**config.mk**
```make
export PLATFORM = asap7
export DESIGN_NAME = key_debounce_array
export DESIGN_NICKNAME = d
export VERILOG_FILES = /design/src/rtl/key_pkg.sv /design/src/rtl/key_debounce_ch.sv /design/src/rtl/key_debounce_array.sv
export SDC_FILE = /design/constraint.sdc
export NUM_CORES = 1
export LEC_CHECK = 0
export BUFFER_PORTS_ARGS = -buffer_cell BUFx2_ASAP7_75t_R
export CORE_UTILIZATION = 61
export CORNER = WC
export CTS_CLUSTER_SIZE = 20
export DETAILED_ROUTE_END_ITERATION = 6
export PLACE_DENSITY = 0.81
export SLEW_MARGIN = 20
export SYNTH_ARGS = -nofsm -noshare
export SYNTH_HDL_FRONTEND = slang
export SYNTH_SLANG_ARGS = --single-unit
```
**constraint.sdc**
```tcl
# times in ps, capacitances in fF
create_clock -name CLK_50M -period 500 [get_ports CLK_50M]
set_input_delay 75 -clock CLK_50M [delete_from_list [all_inputs] [get_ports CLK_50M]]
set_output_delay 75 -clock CLK_50M [all_outputs]
set_load 2 [all_outputs]
```
**src/rtl/key_pkg.sv**
```systemverilog
// ---------------------------------------------------------------------------
// key_pkg
// Shared definitions for the key_debounce_array push-button front end:
//   - hold_state_e : per-channel hold/auto-repeat FSM states
//   - DEF_*        : default parameter values (50 MHz board, 1 ms sample tick)
//   - clog2_max    : counter width able to hold max(a, b) without wrapping
// ---------------------------------------------------------------------------
package key_pkg;

  typedef enum logic [1:0] {
    ST_IDLE     = 2'd0,
    ST_HOLD_DLY = 2'd1,
    ST_HOLD_RPT = 2'd2
  } hold_state_e;

  localparam int DEF_N_KEYS      = 4;
  localparam int DEF_TICK_DIV    = 50000;
  localparam int DEF_DEB_SAMPLES = 10;
  localparam int DEF_REPEAT_DLY  = 500;
  localparam int DEF_REPEAT_PER  = 100;
  localparam int DEF_ACTIVE_HIGH = 1;

  // Width of a counter that must represent values 0..max(a, b).
  function automatic int clog2_max(input int a, input int b);
    int m;
    m = (a > b) ? a : b;
    return $clog2(m + 1);
  endfunction

endpackage

```
**src/rtl/key_debounce_ch.sv**
```systemverilog
// ---------------------------------------------------------------------------
// key_debounce_ch
// One key channel: two-flop synchroniser with polarity normalisation,
// tick-driven debounce counter, hold/auto-repeat FSM and registered outputs.
// Ports:
//   clk_i       : system clock
//   rst_i       : synchronous reset, active-high
//   tick_i      : shared one-cycle sample strobe
//   key_raw_i   : raw asynchronous key pin
//   repeat_en_i : auto-repeat enable (synchronous)
//   state_o     : debounced level, 1 = pressed
//   press_o     : one-cycle pulse on debounced press
//   release_o   : one-cycle pulse on debounced release
//   repeat_o    : one-cycle pulse per repeat interval while held
// ---------------------------------------------------------------------------
module key_debounce_ch
  import key_pkg::*;
#(
  parameter int DEB_SAMPLES = DEF_DEB_SAMPLES,
  parameter int REPEAT_DLY  = DEF_REPEAT_DLY,
  parameter int REPEAT_PER  = DEF_REPEAT_PER,
  parameter int ACTIVE_HIGH = DEF_ACTIVE_HIGH
) (
  input  logic clk_i,
  input  logic rst_i,
  input  logic tick_i,
  input  logic key_raw_i,
  input  logic repeat_en_i,
  output logic state_o,
  output logic press_o,
  output logic release_o,
  output logic repeat_o
);

  localparam int DW = $clog2(DEB_SAMPLES + 1);
  localparam int HW = clog2_max(REPEAT_DLY, REPEAT_PER);

  localparam logic          INACTIVE = (ACTIVE_HIGH != 0) ? 1'b0 : 1'b1;
  // Terminal values are compared before incrementing so the counters never
  // need to hold the target value itself and can never wrap.
  localparam logic [DW-1:0] DEB_LAST = DW'(DEB_SAMPLES - 1);
  localparam logic [HW-1:0] DLY_LAST = HW'(REPEAT_DLY - 1);
  localparam logic [HW-1:0] PER_LAST = HW'(REPEAT_PER - 1);

  logic          sync1_q, sync2_q;
  logic          sample_s;
  logic          flip_s;
  logic [DW-1:0] deb_cnt_q, deb_cnt_d;
  logic [HW-1:0] hold_cnt_q, hold_cnt_d;
  hold_state_e   st_q, st_d;
  logic          key_state_q, key_state_d;
  logic          press_q, press_d;
  logic          release_q, release_d;
  logic          repeat_q, repeat_d;

  // Two-flop synchroniser; reset loads the inactive pin level.
  always_ff @(posedge clk_i) begin
    if (rst_i) begin
      sync1_q <= INACTIVE;
      sync2_q <= INACTIVE;
    end else begin
      sync1_q <= key_raw_i;
      sync2_q <= sync1_q;
    end
  end

  assign sample_s = (ACTIVE_HIGH != 0) ? sync2_q : ~sync2_q;

  // Debounce counter: counts consecutive ticks disagreeing with the current level.
  always_comb begin
    deb_cnt_d = deb_cnt_q;
    flip_s    = 1'b0;
    if (tick_i) begin
      if (sample_s != key_state_q) begin
        if (deb_cnt_q == DEB_LAST) begin
          flip_s    = 1'b1;
          deb_cnt_d = '0;
        end else begin
          deb_cnt_d = deb_cnt_q + DW'(1);
        end
      end else begin
        deb_cnt_d = '0;
      end
    end else begin
      deb_cnt_d = deb_cnt_q;
    end
  end

  // Hold FSM and pulse generation; a debounced transition outranks repeats.
  always_comb begin
    st_d        = st_q;
    hold_cnt_d  = hold_cnt_q;
    key_state_d = key_state_q;
    press_d     = 1'b0;
    release_d   = 1'b0;
    repeat_d    = 1'b0;
    if (flip_s && !key_state_q) begin
      key_state_d = 1'b1;
      press_d     = 1'b1;
      st_d        = ST_HOLD_DLY;
      hold_cnt_d  = '0;
    end else if (flip_s && key_state_q) begin
      key_state_d = 1'b0;
      release_d   = 1'b1;
      st_d        = ST_IDLE;
      hold_cnt_d  = '0;
    end else begin
      case (st_q)
        ST_IDLE: begin
          hold_cnt_d = '0;
        end
        ST_HOLD_DLY: begin
          if (!repeat_en_i) begin
            hold_cnt_d = '0;
          end else if (tick_i) begin
            if (hold_cnt_q == DLY_LAST) begin
              repeat_d   = 1'b1;
              st_d       = ST_HOLD_RPT;
              hold_cnt_d = '0;
            end else begin
              hold_cnt_d = hold_cnt_q + HW'(1);
            end
          end else begin
            hold_cnt_d = hold_cnt_q;
          end
        end
        ST_HOLD_RPT: begin
          // Disabling repeat drops back so re-enabling waits the full first delay.
          if (!repeat_en_i) begin
            hold_cnt_d = '0;
            st_d       = ST_HOLD_DLY;
          end else if (tick_i) begin
            if (hold_cnt_q == PER_LAST) begin
              repeat_d   = 1'b1;
              hold_cnt_d = '0;
            end else begin
              hold_cnt_d = hold_cnt_q + HW'(1);
            end
          end else begin
            hold_cnt_d = hold_cnt_q;
          end
        end
        default: begin
          st_d       = ST_IDLE;
          hold_cnt_d = '0;
        end
      endcase
    end
  end

  // State and output registers.
  always_ff @(posedge clk_i) begin
    if (rst_i) begin
      deb_cnt_q   <= '0;
      hold_cnt_q  <= '0;
      st_q        <= ST_IDLE;
      key_state_q <= 1'b0;
      press_q     <= 1'b0;
      release_q   <= 1'b0;
      repeat_q    <= 1'b0;
    end else begin
      deb_cnt_q   <= deb_cnt_d;
      hold_cnt_q  <= hold_cnt_d;
      st_q        <= st_d;
      key_state_q <= key_state_d;
      press_q     <= press_d;
      release_q   <= release_d;
      repeat_q    <= repeat_d;
    end
  end

  assign state_o   = key_state_q;
  assign press_o   = press_q;
  assign release_o = release_q;
  assign repeat_o  = repeat_q;

endmodule

```
**src/rtl/key_debounce_array.sv**
```systemverilog
// ---------------------------------------------------------------------------
// key_debounce_array
// Multi-channel push-button front end: a shared sample-tick divider feeding
// N_KEYS independent debounce / hold-repeat channels.
// Ports:
//   CLK_50M     : system clock
//   RST         : synchronous reset, active-high
//   key_in      : raw asynchronous key pins
//   repeat_en   : per-channel auto-repeat enable
//   key_state   : debounced level, 1 = pressed
//   key_press   : one-cycle pulse on debounced press
//   key_release : one-cycle pulse on debounced release
//   key_repeat  : one-cycle pulse per repeat interval while held
//   tick        : one-cycle sample strobe
// ---------------------------------------------------------------------------
module key_debounce_array
  import key_pkg::*;
#(
  parameter int N_KEYS      = DEF_N_KEYS,
  parameter int TICK_DIV    = DEF_TICK_DIV,
  parameter int DEB_SAMPLES = DEF_DEB_SAMPLES,
  parameter int REPEAT_DLY  = DEF_REPEAT_DLY,
  parameter int REPEAT_PER  = DEF_REPEAT_PER,
  parameter int ACTIVE_HIGH = DEF_ACTIVE_HIGH
) (
  input  logic              CLK_50M,
  input  logic              RST,
  input  logic [N_KEYS-1:0] key_in,
  input  logic [N_KEYS-1:0] repeat_en,
  output logic [N_KEYS-1:0] key_state,
  output logic [N_KEYS-1:0] key_press,
  output logic [N_KEYS-1:0] key_release,
  output logic [N_KEYS-1:0] key_repeat,
  output logic              tick
);

  localparam int            CW        = $clog2(TICK_DIV);
  localparam logic [CW-1:0] TICK_LAST = CW'(TICK_DIV - 1);

  logic [CW-1:0] tick_cnt_q, tick_cnt_d;
  logic          tick_q;

  // Free-running divider, wraps after TICK_DIV-1.
  always_comb begin
    if (tick_cnt_q == TICK_LAST) begin
      tick_cnt_d = '0;
    end else begin
      tick_cnt_d = tick_cnt_q + CW'(1);
    end
  end

  // Tick is registered from the next count so it is high exactly while the count is TICK_DIV-1.
  always_ff @(posedge CLK_50M) begin
    if (RST) begin
      tick_cnt_q <= '0;
      tick_q     <= 1'b0;
    end else begin
      tick_cnt_q <= tick_cnt_d;
      tick_q     <= (tick_cnt_d == TICK_LAST);
    end
  end

  assign tick = tick_q;

  for (genvar g = 0; g < N_KEYS; g++) begin : g_ch
    key_debounce_ch #(
      .DEB_SAMPLES (DEB_SAMPLES),
      .REPEAT_DLY  (REPEAT_DLY),
      .REPEAT_PER  (REPEAT_PER),
      .ACTIVE_HIGH (ACTIVE_HIGH)
    ) u_ch (
      .clk_i       (CLK_50M),
      .rst_i       (RST),
      .tick_i      (tick_q),
      .key_raw_i   (key_in[g]),
      .repeat_en_i (repeat_en[g]),
      .state_o     (key_state[g]),
      .press_o     (key_press[g]),
      .release_o   (key_release[g]),
      .repeat_o    (key_repeat[g])
    );
  end

endmodule

```
# After elaboration in Yosys (flattened, before gate mapping)
# Cells that the tools add are included.
# totals
ff_bits	101
input_bits	10
output_inout_bits	17
wordCells	286
# classes
addsub	9
n_eq_ne	70
mux	121
n_bitwise	4
reduce_logical	40
# op_table
op	count
2-to-1 mux 9 bit	24
case mux 9 bit (2 select lines)	4
2-to-1 mux 1 bit	60
!= test 4 x 2 -> 1 bit (second input constant)	12
AND reduction 5 bit	8
adder 9 x 1 -> 9 bit (second input constant)	4
== test 9 x 7 -> 1 bit (second input constant)	4
== test 9 bit (second input constant)	4
== test 16 bit (second input constant)	2
2-to-1 mux 2 bit	16
2-to-1 mux 4 bit	8
!= test 2 bit (second input constant)	12
!= test 3 bit (second input constant)	8
case mux 2 bit (3 select lines)	4
adder 16 x 1 -> 16 bit (second input constant)	1
adder 4 x 1 -> 4 bit (second input constant)	4
== test 4 bit (second input constant)	4
2-to-1 mux 16 bit	1
!= test 4 x 1 -> 1 bit (second input constant)	4
!= test 3 x 1 -> 1 bit (second input constant)	4
OR reduction 3 bit	4
== test 2 x 1 -> 1 bit (second input constant)	4
== test 2 bit (second input constant)	4
logical AND 1 bit	8
9 further kinds	36

# Logic depth before layout (Yosys ltp)
# Gate-level depths: netlist of the first run.
# depth
word_depth	7
mapped_depth	8
mapped_depth_nobuf	5

# Modules after synthesis
# From an unflattened synthesis of the first run, not the netlist that was laid out.
# hier_totals
hier_cells	541
hier_area_um2	71.836
# by_module_without_submodules
module	n_inst	cells_each	area_each_um2	seq_area_each_um2
key_debounce_ch (g_ch[1].u_ch ...)	3	114	14.944	6.124
key_debounce_ch (g_ch[0].u_ch)	1	119	15.615	6.124
key_debounce_array	1	80	11.387	4.957

# Worst setup path after synthesis of the first run
# Ideal clock, no wire load.
# synth_path
path_kind	flip-flop to flip-flop
startpoint	register g_ch[1].u_ch.hold_cnt_q[4]
endpoint	register g_ch[1].u_ch.hold_cnt_q[1]
setup_time_ps	7.9
arrival_ps	431.7
setup_slack_ps	60.4
path_stages_with_launch	8
n_path_buf	2
synth_period_minus_slack_ps	439.6
path_cell_list	DFFHQNx1 > OR4x1 > OR5x1 > AO21x1 > OA211x2 > BUFx6f > OA211x2 > BUFx6f
# synth_between
elab_chain_len	5
# synth_lines
item	line	source
from (decl)	key_debounce_ch.sv:49	logic [HW-1:0] hold_cnt_q, hold_cnt_d;
from (signal assigned)	key_debounce_ch.sv:163	hold_cnt_q <= hold_cnt_d;
== test 9 x 7 -> 1 bit or == test 9 bit (tied branches)	key_debounce_ch.sv:133, key_debounce_ch.sv:116	
2-to-1 mux 9 bit (on tied branches)	key_debounce_ch.sv:133, key_debounce_ch.sv:116	
2-to-1 mux 9 bit (on tied branches)	key_debounce_ch.sv:132, key_debounce_ch.sv:115	
2-to-1 mux 9 bit (on tied branches)	key_debounce_ch.sv:129, key_debounce_ch.sv:113	
case mux 9 bit (2 select lines) (*)	key_debounce_ch.sv:108	case (st_q)
# Every way passes the cells marked *; elsewhere a longest branch is shown, timed or not. The select of a mux whose other input is x is not followed.
# A chain may end at the register's enable or synchronous reset.

# Worst setup path after layout of the first run
# layout_path
startpoint	register tick_cnt_q[2]
endpoint	register tick_cnt_q[13]
# layout_between
elab_chain_len	2
# layout_lines
item	line	source
from (decl)	key_debounce_array.sv:40	logic [CW-1:0] tick_cnt_q, tick_cnt_d;
from (signal assigned)	key_debounce_array.sv:58	tick_cnt_q <= tick_cnt_d;
adder 16 x 1 -> 16 bit or == test 16 bit (tied branches)	key_debounce_array.sv:48, key_debounce_array.sv:45	
2-to-1 mux 16 bit (*)	key_debounce_array.sv:45	if (tick_cnt_q == TICK_LAST) begin
# Every way passes the cells marked *; elsewhere a longest branch is shown, timed or not.

==> tab_implementation.tex, run 1 <==
\begin{tabular}{lr}
\hline
Metric & Value \\
\hline
\multicolumn{2}{l}{\textbf{Route}} \\
Antenna-violating nets left & 0 \\
DR iter-0 viols & $\sim$110 \\
Routed vias & between 4k and 5k \\
Detail-routed net length per standard cell & 1.60 um \\
Total detailed-routing wirelength & about 1100 um \\
Total DRC errors in the routed layout & 0 \\
Post-detailed-route via-to-cell ratio & between 6 and 7 \\
Pre-antenna DRT Iters & 4 \\
\multicolumn{2}{l}{\textbf{Clocking}} \\
TritonCTS clock tree & done \\
Resize count post-CTS & 0 \\
Number of buffers on the longest clock path & 2 \\
Deepest level of the CTS H-tree & 3 \\
Clock Latency Late Sink & about 100 ps \\
Clock-pin transition on the worst setup and hold timing paths & between 40 and 50 ps \\
CTS buffer count & 9 \\
Number of sinks handled by clock tree synthesis & just over 100 \\
Root Buffer & BUFx4 \\
\multicolumn{2}{l}{\textbf{Floorplan}} \\
Horizontal die dimension & around 13 um \\
\# IOs & 27 \\
Effective utilization at floorplan & a little over three fifths \\
Total Die Area & 169 sq um \\
Die height & 13.0 um \\
Core Box Area & $\sim$120 sq um \\
\# rows & 40 \\
\multicolumn{2}{l}{\textbf{Run}} \\
Max-capacitance violation count & 0 \\
\multicolumn{2}{l}{\textbf{Pwr}} \\
Net Sw Power & 68.5 uW \\
Proportion of power drawn by the clock network & between 30\% and 40\% \\
Proportion of power drawn by flip-flops and latches & between 60\% and 70\% \\
Fraction of power spent switching nets & between 20\% and 30\% \\
Combinational power share & under 10\% \\
Leak & 1.03 uW \\
IR drop worst, VDD & 3040 uV \\
Power Internal & roughly 240 uW \\
Power Dens Cells & $\sim$4000 mW/mm\^{}2 \\
\multicolumn{2}{l}{\textbf{Synth}} \\
Synth area leader & DFFHQNx1 \\
Synth Net Count & around 570 \\
Synth warn & 1 \\
Most common library cells after synthesis & DFFHQNx1, INVx1, AND2x2, AND3x1, NAND2x1 \\
Most frequent cell after synthesis & DFFHQNx1 \\
Number of distinct library cell variants in the gate-level netlist after synthesis & 35 \\
Cell area after technology mapping & between 70 and 80 sq um \\
Dominant register cell in the synthesized netlist & DFFHQNx1 \\
XOR/XNOR share of the synthesized area & 8.04\% \\
Number of instances in the synthesized netlist & 562 \\
Share of synthesized cell area in and, or, nand and nor gates & about a third \\
Combinational family with the most area after synthesis & simple AND/OR/NAND/NOR gates \\
FF+latch count, synth & about 100 \\
Cell types with the largest area share after synthesis & DFFHQNx1, XOR2x2, AND2x2, AND3x1, NAND2x1 \\
Register area share after synthesis & about two fifths \\
Mean post-synth cell area & $\sim$0.13 sq um \\
Synthesized-area fraction occupied by ao, oa, aoi and oai cells & between 10\% and 20\% \\
Area share of fa/ha/maj cells after synthesis & 0\% \\
Area share of the largest cell type after synthesis & between 30\% and 40\% \\
Async S/R FF share, synth & 0\% \\
\multicolumn{2}{l}{\textbf{GRT}} \\
Via count of the first global-routing pass & $\sim$4.4k \\
Global-route wire length before repair & approximately 1800 um \\
Aggregate global routing overflow & 0 \\
Pin count of the biggest net entering global routing & 22 \\
Total global routing track utilization & under 10\% \\
\multicolumn{2}{l}{\textbf{Timing}} \\
Pins Over Slew Limit & 0 \\
Worst Tran Pin Value & $\sim$130 ps \\
Unrepaired setup endpoints after global routing & false \\
Final hold violations & 0 \\
Worst slew margin & between 60\% and 70\% \\
Peak Freq & 2.19 GHz \\
Final worst path period share & 91.4\% \\
Setup-violating endpoint count in the final report & 0 \\
Worst setup margin & 42.8 ps \\
Total negative setup slack & 0 ps \\
Worst clock skew & between 6 and 7 ps \\
Final worst hold slack & roughly 11 ps \\
Time the worst path needs with I/O delays and setup & about 460 ps \\
\multicolumn{2}{l}{\textbf{Setup path}} \\
Category of the worst setup path capture point & register \\
Startpoint class of the critical path & register \\
R2r worst-path depth & 5 \\
Startpoint of the worst setup timing path & tick\_cnt\_q[2]\$\_SDFF\_PP0\_ \\
Signal arrival time at the worst endpoint & between 500 and 600 ps \\
Data required time at the worst endpoint & a little under 600 ps \\
Largest stage delay on the critical path & 103 ps \\
CP max stage cell & DFFHQNx1 \\
Most frequent CP cell & OR3x1 \\
Crit-path cells & OR5x1 -> OR3x1 -> OR3x1 -> XOR2x2 -> AND2x2 \\
Critical path class & reg2reg \\
Largest driver fanout on the critical path & 9 \\
Worst flop-to-flop path startpoint & tick\_cnt\_q[2]\$\_SDFF\_PP0\_ \\
\multicolumn{2}{l}{\textbf{Min path}} \\
Worst hold start & repeat\_en[1] \\
Worst hold path depth & 2 \\
Worst min-delay path class & in2reg \\
\multicolumn{2}{l}{\textbf{Cells and area}} \\
Reg area & slightly below 30 sq um \\
Fraction of layout cells with a size suffix above 1 & a little under a third \\
Number of antenna cells inserted & 0 \\
Multi-input gate area & 39.3 sq um \\
Area delta synth->final & 5.66\% \\
Fill cell total of the finished layout & roughly 580 \\
Post-layout nets & 585 \\
\multicolumn{2}{l}{\textbf{Placed design}} \\
Port Buffer Count & 26 \\
Pre-CTS setup slack & just under 50 ps \\
HPWL after detailed placement & 778 um \\
Final weighted congestion of routability-driven global placement & 0.521 \\
\multicolumn{2}{l}{\textbf{Status}} \\
Status & completed \\
\hline
\end{tabular}
power groups by stage:
stage	clock network (uW)	registers, uW	logic (uW)
6_report	109	190	12.5
5_1_grt	118	190	13.1
4_1_cts	111	190	12.5
3_5_place_dp	0	198	12.1
3_3_place_gp	0	198	11.9
2_1_floorplan	0	198	9.11
layer usage:
layer	vias to the layer above	wire length, um	GRT usage (%)	share of wire [%]
M5	0	32	3.04	3.0
M4	37	66	2.25	6.3
M1	1929	-	-	-
M2	2454	434	18.6	41
M3	188	520	16.0	49
M6	0	0	0	0
M7	-	0	0	0
timing repair:
item / in CTS / in global routing
hold buffers: 4 / 0
setup buffers: 0 / 1
endpoints found under the hold margin: 4 / 0
endpoints found under the setup margin: 0 / 1
final timing paths:
| kind | to | slack, ps |
|---|---|---|
| max | tick_cnt_q[13]$_SDFF_PP0_ | 43 |
| min | g_ch[1].u_ch.st_q[1]$_SDFFE_PP0P_ | 11 |
| max reg2reg | tick_cnt_q[13]$_SDFF_PP0_ | 43 |
| min reg2reg | g_ch[0].u_ch.sample_s$_SDFF_PP0_ | 68 |
cells in the final DEF (no fill, tap or decap), drive strengths merged, types with 12 or more instances in the layout:
master  instances
DFFHQN        101
BUF            54
INV            52
AND3           43
NAND2          42
AND2           42
OR3            33
XOR2           26
NOR2           24
OR4            21
OAI21          21
OR2            16
AO21           16
AND4           13
OR5            12
worst max-delay path: cells and delay by family (launching register included):
kind	cells	cell delay, ps
xor+xnor	1	52
flops	1	103
simple gates	4	282
flip-flops by register name, indices dropped and copies added, names as in the netlist, 8 cells and up:
register              cells
g_ch.u_ch.deb_cnt_q      16
g_ch.u_ch.hold_cnt_q     36
g_ch.u_ch.st_q            8
tick_cnt_q               16
cell families after synthesis:
logic type | Yosys count
and+or+nand+nor | 254
DFF | 101
buffers and inverters | 88
AOI/OAI and AO/OA | 82
xor gates and xnor gates | 37
final cells by class:
cell class,instances,share of cell area [%]
inverter,48,2.70
timing repair buffer,42,4.03
clock buffer,12,1.96
clock inverter,4,0.410
sequential,101,37.7
multi-input combinational,373,50.2
tap,80,2.98
stage by stage:
stage | util, % | area (sq um) | total power, uW | instances
final | 66.0 | 78.2 | 312 | 660
after floorplan | - | 74.0 | 207 | 562
after global placement | 64.2 | 75.9 | 210 | 639
after detailed placement | 64.2 | 75.9 | 210 | 639
after global routing | 66.0 | 78.2 | 320 | 660
after CTS | 66.0 | 78.1 | 314 | 659
Power figures use the tool's default switching activity.
==> inputs of run 2 (changes only) <==
--- a/config.mk
+++ b/config.mk
@@ -10,8 +10,11 @@
 export CORNER = WC
 export CTS_CLUSTER_SIZE = 20
 export DETAILED_ROUTE_END_ITERATION = 6
+export GPL_TIMING_DRIVEN = 1
 export PLACE_DENSITY = 0.81
 export SLEW_MARGIN = 20
 export SYNTH_ARGS = -nofsm -noshare
 export SYNTH_HDL_FRONTEND = slang
+export SYNTH_HIERARCHICAL = 1
+export SYNTH_MINIMUM_KEEP_SIZE = 0
 export SYNTH_SLANG_ARGS = --single-unit
==> run 2 against run 1 <==
- total power down 4.7%
- setup slack worse by 6.4 ps
- via count about the same
- flip-flop and latch count unchanged
- clock power down 13%
- maximum frequency down 1.4%
- synthesized cell count down 3.7%
- non-clock buffer count up 2
- critical endpoint is now tick$_SDFF_PP0_
- largest power group unchanged
==> tab_implementation.tex, run 2 <==
\begin{tabular}{lr}
\hline
Metric & Value \\
\hline
\multicolumn{2}{l}{\textbf{Setup path}} \\
Reg-to-reg setup timing slack & $\sim$36 ps \\
Reg-to-reg critical path endpoint & tick\$\_SDFF\_PP0\_ \\
Largest delay share family, worst path & simple AND/OR/NAND/NOR gates \\
CP max stage cell & DFFHQNx1 \\
Largest driver fanout on the critical path & 7 \\
R2r worst-path depth & 5 \\
Number of buffer and inverter instances along the worst setup path & 0 \\
Startpoint class of the critical path & register \\
Startpoint of the worst setup timing path & tick\_cnt\_q[2]\$\_SDFF\_PP0\_ \\
Worst flop-to-flop path startpoint & tick\_cnt\_q[2]\$\_SDFF\_PP0\_ \\
Largest stage delay on the critical path & $\sim$100 ps \\
Data required time at the worst endpoint & roughly 570 ps \\
Crit-path cells & OR4x2 -> OR3x2 -> OR4x1 -> XOR2x2 -> AND5x2 \\
Worst path depth & 5 \\
Critical Path Sink & tick\$\_SDFF\_PP0\_ \\
Critical path class & reg2reg \\
Signal arrival time at the worst endpoint & approximately 540 ps \\
Category of the worst setup path capture point & register \\
\multicolumn{2}{l}{\textbf{Floorplan}} \\
\# IOs & 27 \\
Total Die Area & between 150 and 200 sq um \\
Effective utilization at floorplan & a little over three fifths \\
Die height & 12.9 um \\
\# rows & 39 \\
Core Box Area & between 100 and 150 sq um \\
Horizontal die dimension & roughly 13 um \\
\multicolumn{2}{l}{\textbf{Cells and area}} \\
Multi-input gate area & around 37 sq um \\
Final standard cell area without fillers & $\sim$77 sq um \\
Leading registers by flop count & g\_ch.u\_ch/hold\_cnt\_q (36), g\_ch.u\_ch/deb\_cnt\_q (16), tick\_cnt\_q (16) \\
Number of antenna cells inserted & 0 \\
Final standard cell utilization of the core & between 60\% and 70\% \\
Fraction of layout cells with a size suffix above 1 & a little under a third \\
Post-layout nets & 585 \\
Area delta synth->final & 6.74\% \\
Number of standard cells in the final layout excluding fillers & 657 \\
Fill cell total of the finished layout & 568 \\
Flip-flop count of the largest register, all copies and words added & 36 \\
Register with the highest flop count & g\_ch.u\_ch/hold\_cnt\_q \\
Leading cell type in the layout, fill and taps excluded & DFFHQNx1 \\
Most used cells in the layout excluding fill and tap cells & DFFHQNx1, INVx1, AND3x1 \\
Reg area & slightly below 30 sq um \\
\multicolumn{2}{l}{\textbf{Pwr}} \\
Leak & approximately 1.0 uW \\
IR drop worst, VDD & between 3000 and 4000 uV \\
Power Dens Cells & about 3900 mW/mm\^{}2 \\
\multicolumn{2}{l}{\textbf{Clocking}} \\
Number of sinks handled by clock tree synthesis & slightly above 100 \\
Number of buffers inserted to repair setup after CTS & 0 \\
Resize count post-CTS & 0 \\
Number of buffers on the longest clock path & 2 \\
CTS buffer count & 9 \\
Root Buffer & BUFx4 \\
Deepest level of the CTS H-tree & 3 \\
Clock-pin transition on the worst setup and hold timing paths & 41 ps \\
Clock Latency Late Sink & 95 ps \\
TritonCTS clock tree & done \\
\multicolumn{2}{l}{\textbf{Placed design}} \\
Port Buffer Count & 26 \\
Final weighted congestion of routability-driven global placement & roughly 0.54 \\
HPWL after detailed placement & 804 um \\
Cell Count Post-Placement & approximately 640 \\
Total placed instance area & around 75 sq um \\
\multicolumn{2}{l}{\textbf{Synth}} \\
XOR/XNOR share of the synthesized area & about 7.4\% \\
Share of synthesized cell area in and, or, nand and nor gates & about a third \\
Number of instances in the synthesized netlist & between 500 and 600 \\
Mean post-synth cell area & about 0.13 sq um \\
Most common library cells after synthesis & DFFHQNx1, INVx1, AND3x1, OR3x1, NAND2x1 \\
FF+latch count, synth & between 100 and 150 \\
Number of distinct library cell variants in the gate-level netlist after synthesis & 37 \\
Register area share after synthesis & between 40\% and 50\% \\
Dominant register cell in the synthesized netlist & DFFHQNx1 \\
Synthesized-area fraction occupied by ao, oa, aoi and oai cells & between 10\% and 20\% \\
Async S/R FF share, synth & 0\% \\
Synth warn & 36 \\
Synth Net Count & around 550 \\
Most frequent cell after synthesis & DFFHQNx1 \\
Cell types with the largest area share after synthesis & DFFHQNx1, AND3x1, XOR2x2, OR3x1, NAND2x1 \\
Cell area after technology mapping & 71.8 sq um \\
Combinational family with the most area after synthesis & simple AND/OR/NAND/NOR gates \\
Area share of fa/ha/maj cells after synthesis & 0\% \\
Area share of the largest cell type after synthesis & between 40\% and 50\% \\
Synth area leader & DFFHQNx1 \\
\multicolumn{2}{l}{\textbf{Timing}} \\
Peak Freq & 2.16 GHz \\
Final worst path period share & between 90\% and 100\% \\
Setup-violating endpoint count in the final report & 0 \\
Worst clock skew & around 6.2 ps \\
Total negative setup slack & 0 ps \\
Worst slew margin & 62.9\% \\
Time the worst path needs with I/O delays and setup & roughly 460 ps \\
Worst Tran Pin Value & roughly 120 ps \\
Pins Over Slew Limit & 0 \\
Final hold violations & 0 \\
Unrepaired setup endpoints after global routing & false \\
\multicolumn{2}{l}{\textbf{Route}} \\
Pre-antenna DRT Iters & 4 \\
DR iter-0 viols & about 100 \\
Post-detailed-route via-to-cell ratio & $\sim$7.0 \\
Detail-routed net length per standard cell & between 1.5 and 2 um \\
Total DRC errors in the routed layout & 0 \\
Routed vias & around 4.6k \\
Antenna-violating nets left & 0 \\
Total detailed-routing wirelength & around 1100 um \\
\multicolumn{2}{l}{\textbf{GRT}} \\
Global-route wire length before repair & about 1900 um \\
Aggregate global routing overflow & 0 \\
Total global routing track utilization & 8.32\% \\
Pin count of the biggest net entering global routing & 16 \\
Via count of the first global-routing pass & $\sim$4.4k \\
\multicolumn{2}{l}{\textbf{Status}} \\
Status & completed \\
\multicolumn{2}{l}{\textbf{Min path}} \\
Worst min-delay path class & in2reg \\
\multicolumn{2}{l}{\textbf{Run}} \\
Max-capacitance violation count & 0 \\
\hline
\end{tabular}
## run 2: power by group
part / switching (uW) / internal, uW / leakage (uW)
clock network: 56.3 / 38.7 / 0.0239
logic: 6.40 / 5.12 / 0.733
registers: 1.24 / 188 / 0.256
## run 2: logic make-up (layout without fill, tap and decap cells)
kind of cell,count (synthesis),count (layout)
simple gates,246,246
flops,101,101
buf+inv,85,123
compound gates,76,76
xor+xnor,33,33
## run 2: worst min-delay path by stage
stage / cells past startpoint / slack [ps] / startpoint / endpoint
6_report: 3 / 30 / key_in[1] / g_ch[1].u_ch/sync1_q$_SDFF_PP0_
5_1_grt: 3 / 22 / key_in[1] / g_ch[1].u_ch/sync1_q$_SDFF_PP0_
4_1_cts: 2 / 0.2 / key_in[1] / g_ch[1].u_ch/sync1_q$_SDFF_PP0_
3_5_place_dp: 1 / 73 / g_ch[1].u_ch/sync1_q$_SDFF_PP0_ / g_ch[1].u_ch/sample_s$_SDFF_PP0_
3_3_place_gp: 1 / 72 / g_ch[1].u_ch/sync1_q$_SDFF_PP0_ / g_ch[1].u_ch/sample_s$_SDFF_PP0_
2_1_floorplan: 1 / 66 / RST / g_ch[0].u_ch/st_q[0]$_SDFFE_PP0P_
## run 2: what timing repair did
item,4_1_cts,5_1_grt
hold buffers,0,4
endpoints found under the hold margin,0,4
setup endpoints to repair,0,0
## run 2: cell type report
type                       instances  area share [%]
multi-input combinational        355            48.8
sequential                       101            38.4
timing repair buffer              44            4.18
inverter                          64            3.73
tap                               78            2.97
clock buffer                      14            1.84
clock inverter                     1          0.0951
## run 2: worst register-to-register path, stage delays in order (launching register included)
cell and delay (ps):
DFFHQNx1 103, OR4x2 78, OR3x2 70, OR4x1 80
XOR2x2 65, AND5x2 48
## run 2: per-layer routing
metal / part of all wire [%] / wire length, um / vias to the layer above / track usage, %
M1: - / - / 1929 / -
M2: 39 / 420 / 2459 / 18.3
M3: 51 / 542 / 197 / 17.3
M4: 8.0 / 86 / 25 / 2.63
M5: 1.9 / 20 / 2 / 2.35
M6: 0 / 0 / 0 / 0
M7: 0 / 0 / - / 0
## run 2: per-stage QoR
stage	hold slack (ps)	setup WS, ps	power [uW]
floorplan	66.3	4.46	206
global placement	72.0	47.1	210
detailed placement	72.8	40.0	210
CTS	0.220	36.6	298
global route	21.5	30.4	304
finish	29.6	36.4	297
==> inputs of run 3 (changes only) <==
--- a/config.mk
+++ b/config.mk
@@ -6,12 +6,12 @@
 export NUM_CORES = 1
 export LEC_CHECK = 0
 export BUFFER_PORTS_ARGS = -buffer_cell BUFx2_ASAP7_75t_R
-export CORE_UTILIZATION = 61
+export CORE_UTILIZATION = 55
 export CORNER = WC
 export CTS_CLUSTER_SIZE = 20
 export DETAILED_ROUTE_END_ITERATION = 6
 export GPL_TIMING_DRIVEN = 1
-export PLACE_DENSITY = 0.81
+export PLACE_DENSITY = 0.75
 export SLEW_MARGIN = 20
 export SYNTH_ARGS = -nofsm -noshare
 export SYNTH_HDL_FRONTEND = slang
==> run 3 against run 2 <==
- critical path depth grew 1
- design area grew 1.4%
- hold slack lost 4.9 ps
- count of clock-buffer cells in the layout shrank 4
- sequential share of layout area shrank 0.52 points
- flip-flop and latch count is the same
- clock power grew 21%
- routed wire length shrank 0.19%
- critical path type unchanged
- largest power group unchanged
==> tab_implementation.tex, run 3 (synthesized netlist as in run 2, its figures left out) <==
\begin{tabular}{lr}
\hline
Metric & Value \\
\hline
\multicolumn{2}{l}{\textbf{Status}} \\
Status & completed \\
\multicolumn{2}{l}{\textbf{Placed design}} \\
Port Buffer Count & 26 \\
HPWL after detailed placement & around 800 um \\
Final weighted congestion of routability-driven global placement & about 0.56 \\
Total placed instance area & $\sim$75 sq um \\
\multicolumn{2}{l}{\textbf{Timing}} \\
Peak Freq & 2.13 GHz \\
Worst Tran Pin Value & around 130 ps \\
Final worst path period share & between 90\% and 100\% \\
Setup-violating endpoint count in the final report & 0 \\
Time the worst path needs with I/O delays and setup & approximately 470 ps \\
Total negative setup slack & 0 ps \\
Worst clock skew & 7.89 ps \\
Unrepaired setup endpoints after global routing & false \\
Final hold violations & 0 \\
Worst slew margin & between 50\% and 60\% \\
Pins Over Slew Limit & 0 \\
\multicolumn{2}{l}{\textbf{Run}} \\
Max-capacitance violation count & 0 \\
\multicolumn{2}{l}{\textbf{Cells and area}} \\
Leading cell type in the layout, fill and taps excluded & DFFHQNx1 \\
Register with the highest flop count & g\_ch.u\_ch/hold\_cnt\_q \\
Fraction of layout cells with a size suffix above 1 & a little under a third \\
Leading registers by flop count & g\_ch.u\_ch/hold\_cnt\_q (36), g\_ch.u\_ch/deb\_cnt\_q (16), tick\_cnt\_q (16) \\
Area delta synth->final & 8.20\% \\
Most used cells in the layout excluding fill and tap cells & DFFHQNx1, INVx1, AND3x1 \\
Fill cell total of the finished layout & about 660 \\
Flip-flop count of the largest register, all copies and words added & 36 \\
Final standard cell area without fillers & around 80 sq um \\
Number of antenna cells inserted & 0 \\
Post-layout nets & 587 \\
\multicolumn{2}{l}{\textbf{Setup path}} \\
Data required time at the worst endpoint & a little under 600 ps \\
Largest driver fanout on the critical path & 10 \\
Largest stage delay on the critical path & about 110 ps \\
Signal arrival time at the worst endpoint & 566 ps \\
CP max stage cell & OR5x1 \\
Category of the worst setup path capture point & register \\
Critical path class & reg2reg \\
Crit-path cells & INVx1 -> INVx2 -> OR5x1 -> OA211x2 -> OA21x2 -> AND3x2 \\
Startpoint class of the critical path & register \\
\multicolumn{2}{l}{\textbf{GRT}} \\
Global-route wire length before repair & approximately 1800 um \\
Via count of the first global-routing pass & $\sim$4.4k \\
M4 Use GR & 1.80\% \\
Most used routing layer & M2 \\
Total global routing track utilization & approximately 7.6\% \\
M2 capacity usage during global routing & between 10\% and 20\% \\
GR Util M3 & 14.7\% \\
Pin count of the biggest net entering global routing & 19 \\
Aggregate global routing overflow & 0 \\
\multicolumn{2}{l}{\textbf{Route}} \\
DR iter-0 viols & 99 \\
Wire length on M3 & around 520 um \\
Total detailed-routing wirelength & between 1000 and 1500 um \\
M4 layer wire length in the routed design & roughly 65 um \\
Antenna-violating nets left & 0 \\
M2 WL & about 450 um \\
Routed vias & about 4.7k \\
Pre-antenna DRT Iters & 4 \\
Post-detailed-route via-to-cell ratio & 6.99 \\
Detail-routed net length per standard cell & around 1.6 um \\
Total DRC errors in the routed layout & 0 \\
\multicolumn{2}{l}{\textbf{Floorplan}} \\
Horizontal die dimension & $\sim$13 um \\
\# rows & 42 \\
\# IOs & 27 \\
Total Die Area & roughly 180 sq um \\
Core Box Area & roughly 130 sq um \\
Effective utilization at floorplan & 55.6\% \\
Die height & roughly 13 um \\
\multicolumn{2}{l}{\textbf{Pwr}} \\
Power Dens Cells & between 4000 and 5000 mW/mm\^{}2 \\
Leak & roughly 1 uW \\
IR drop worst, VDD & 1490 uV \\
\multicolumn{2}{l}{\textbf{Clocking}} \\
Number of buffers inserted to repair setup after CTS & 0 \\
Root Buffer & BUFx4 \\
Clock-pin transition on the worst setup and hold timing paths & around 48 ps \\
CTS Hold Buffers Added & 4 \\
Resize count post-CTS & 0 \\
Clock Latency Late Sink & 99 ps \\
CTS buffer count & 9 \\
Deepest level of the CTS H-tree & 3 \\
Number of buffers on the longest clock path & 2 \\
TritonCTS clock tree & done \\
Number of sinks handled by clock tree synthesis & slightly above 100 \\
\multicolumn{2}{l}{\textbf{Min path}} \\
Worst min-delay path class & in2reg \\
\hline
\end{tabular}
[run 3: changes by cell type in the layout (fill, tap and decap cells not counted)]
cell	before	now
BUFx2	48	45
INVx6	0	3
BUFx10	1	0
BUFx24	0	1
CKINVDCx6p67	0	1
BUFx3	0	1
INVx3	1	2
[run 3: final cells by class]
type	instances	area [sq um]	share of cell area (%)
Clock inverter	6	0.846	1.09
Tap cell	84	2.45	3.15
Inverter	64	2.86	3.68
Multi-Input combinational cell	355	37.4	48.1
Clock buffer	10	1.36	1.74
Sequential cell	101	29.5	37.9
Timing Repair Buffer	46	3.37	4.33
[run 3: metal layers]
layer	up-vias	part of all wire, %
M5	0	3.5
M1	1934	-
M4	35	6.1
M2	2511	42
M3	177	49
M6	0	0
M7	-	0
[run 3: worst paths after layout]
path / slack (ps) / depth (start not counted) / from / to
min reg2reg: 72 / 1 / g_ch[0].u_ch/sync1_q$_SDFF_PP0_ / g_ch[0].u_ch/sample_s$_SDFF_PP0_
min: 25 / 3 / key_in[1] / g_ch[1].u_ch/sync1_q$_SDFF_PP0_
max: 30 / 6 / tick$_SDFF_PP0_ / g_ch[2].u_ch/hold_cnt_q[8]$_SDFFE_PP0P_
max reg2reg: 30 / 6 / tick$_SDFF_PP0_ / g_ch[2].u_ch/hold_cnt_q[8]$_SDFFE_PP0P_
[run 3: critical path, delay by kind of cell, from the launching register on]
family	cells	cell delay, ps
AOI/OAI and AO/OA	2	116
buffers and inverters	2	121
and+or+nand+nor	2	147
DFF	1	83
[run 3: per-stage QoR]
step                worst slack [ps]  total power, uW  hold slack, ps  std cells  util (%)
floorplan                       4.46              206            66.3        541         -
global placement                45.8              210            72.0        646      58.2
detailed placement              37.8              210            73.4        646      58.2
CTS                             31.6              319            20.4        666      60.2
global route                    12.9              326            17.0        666      60.2
finish                          30.1              317            24.7        666      60.2
[run 3: report_power, final]
group | internal [uW] | switching (uW)
logic | 5.13 | 6.39
clock network | 47.9 | 67.3
registers | 188 | 1.20
total | 241 | 74.9
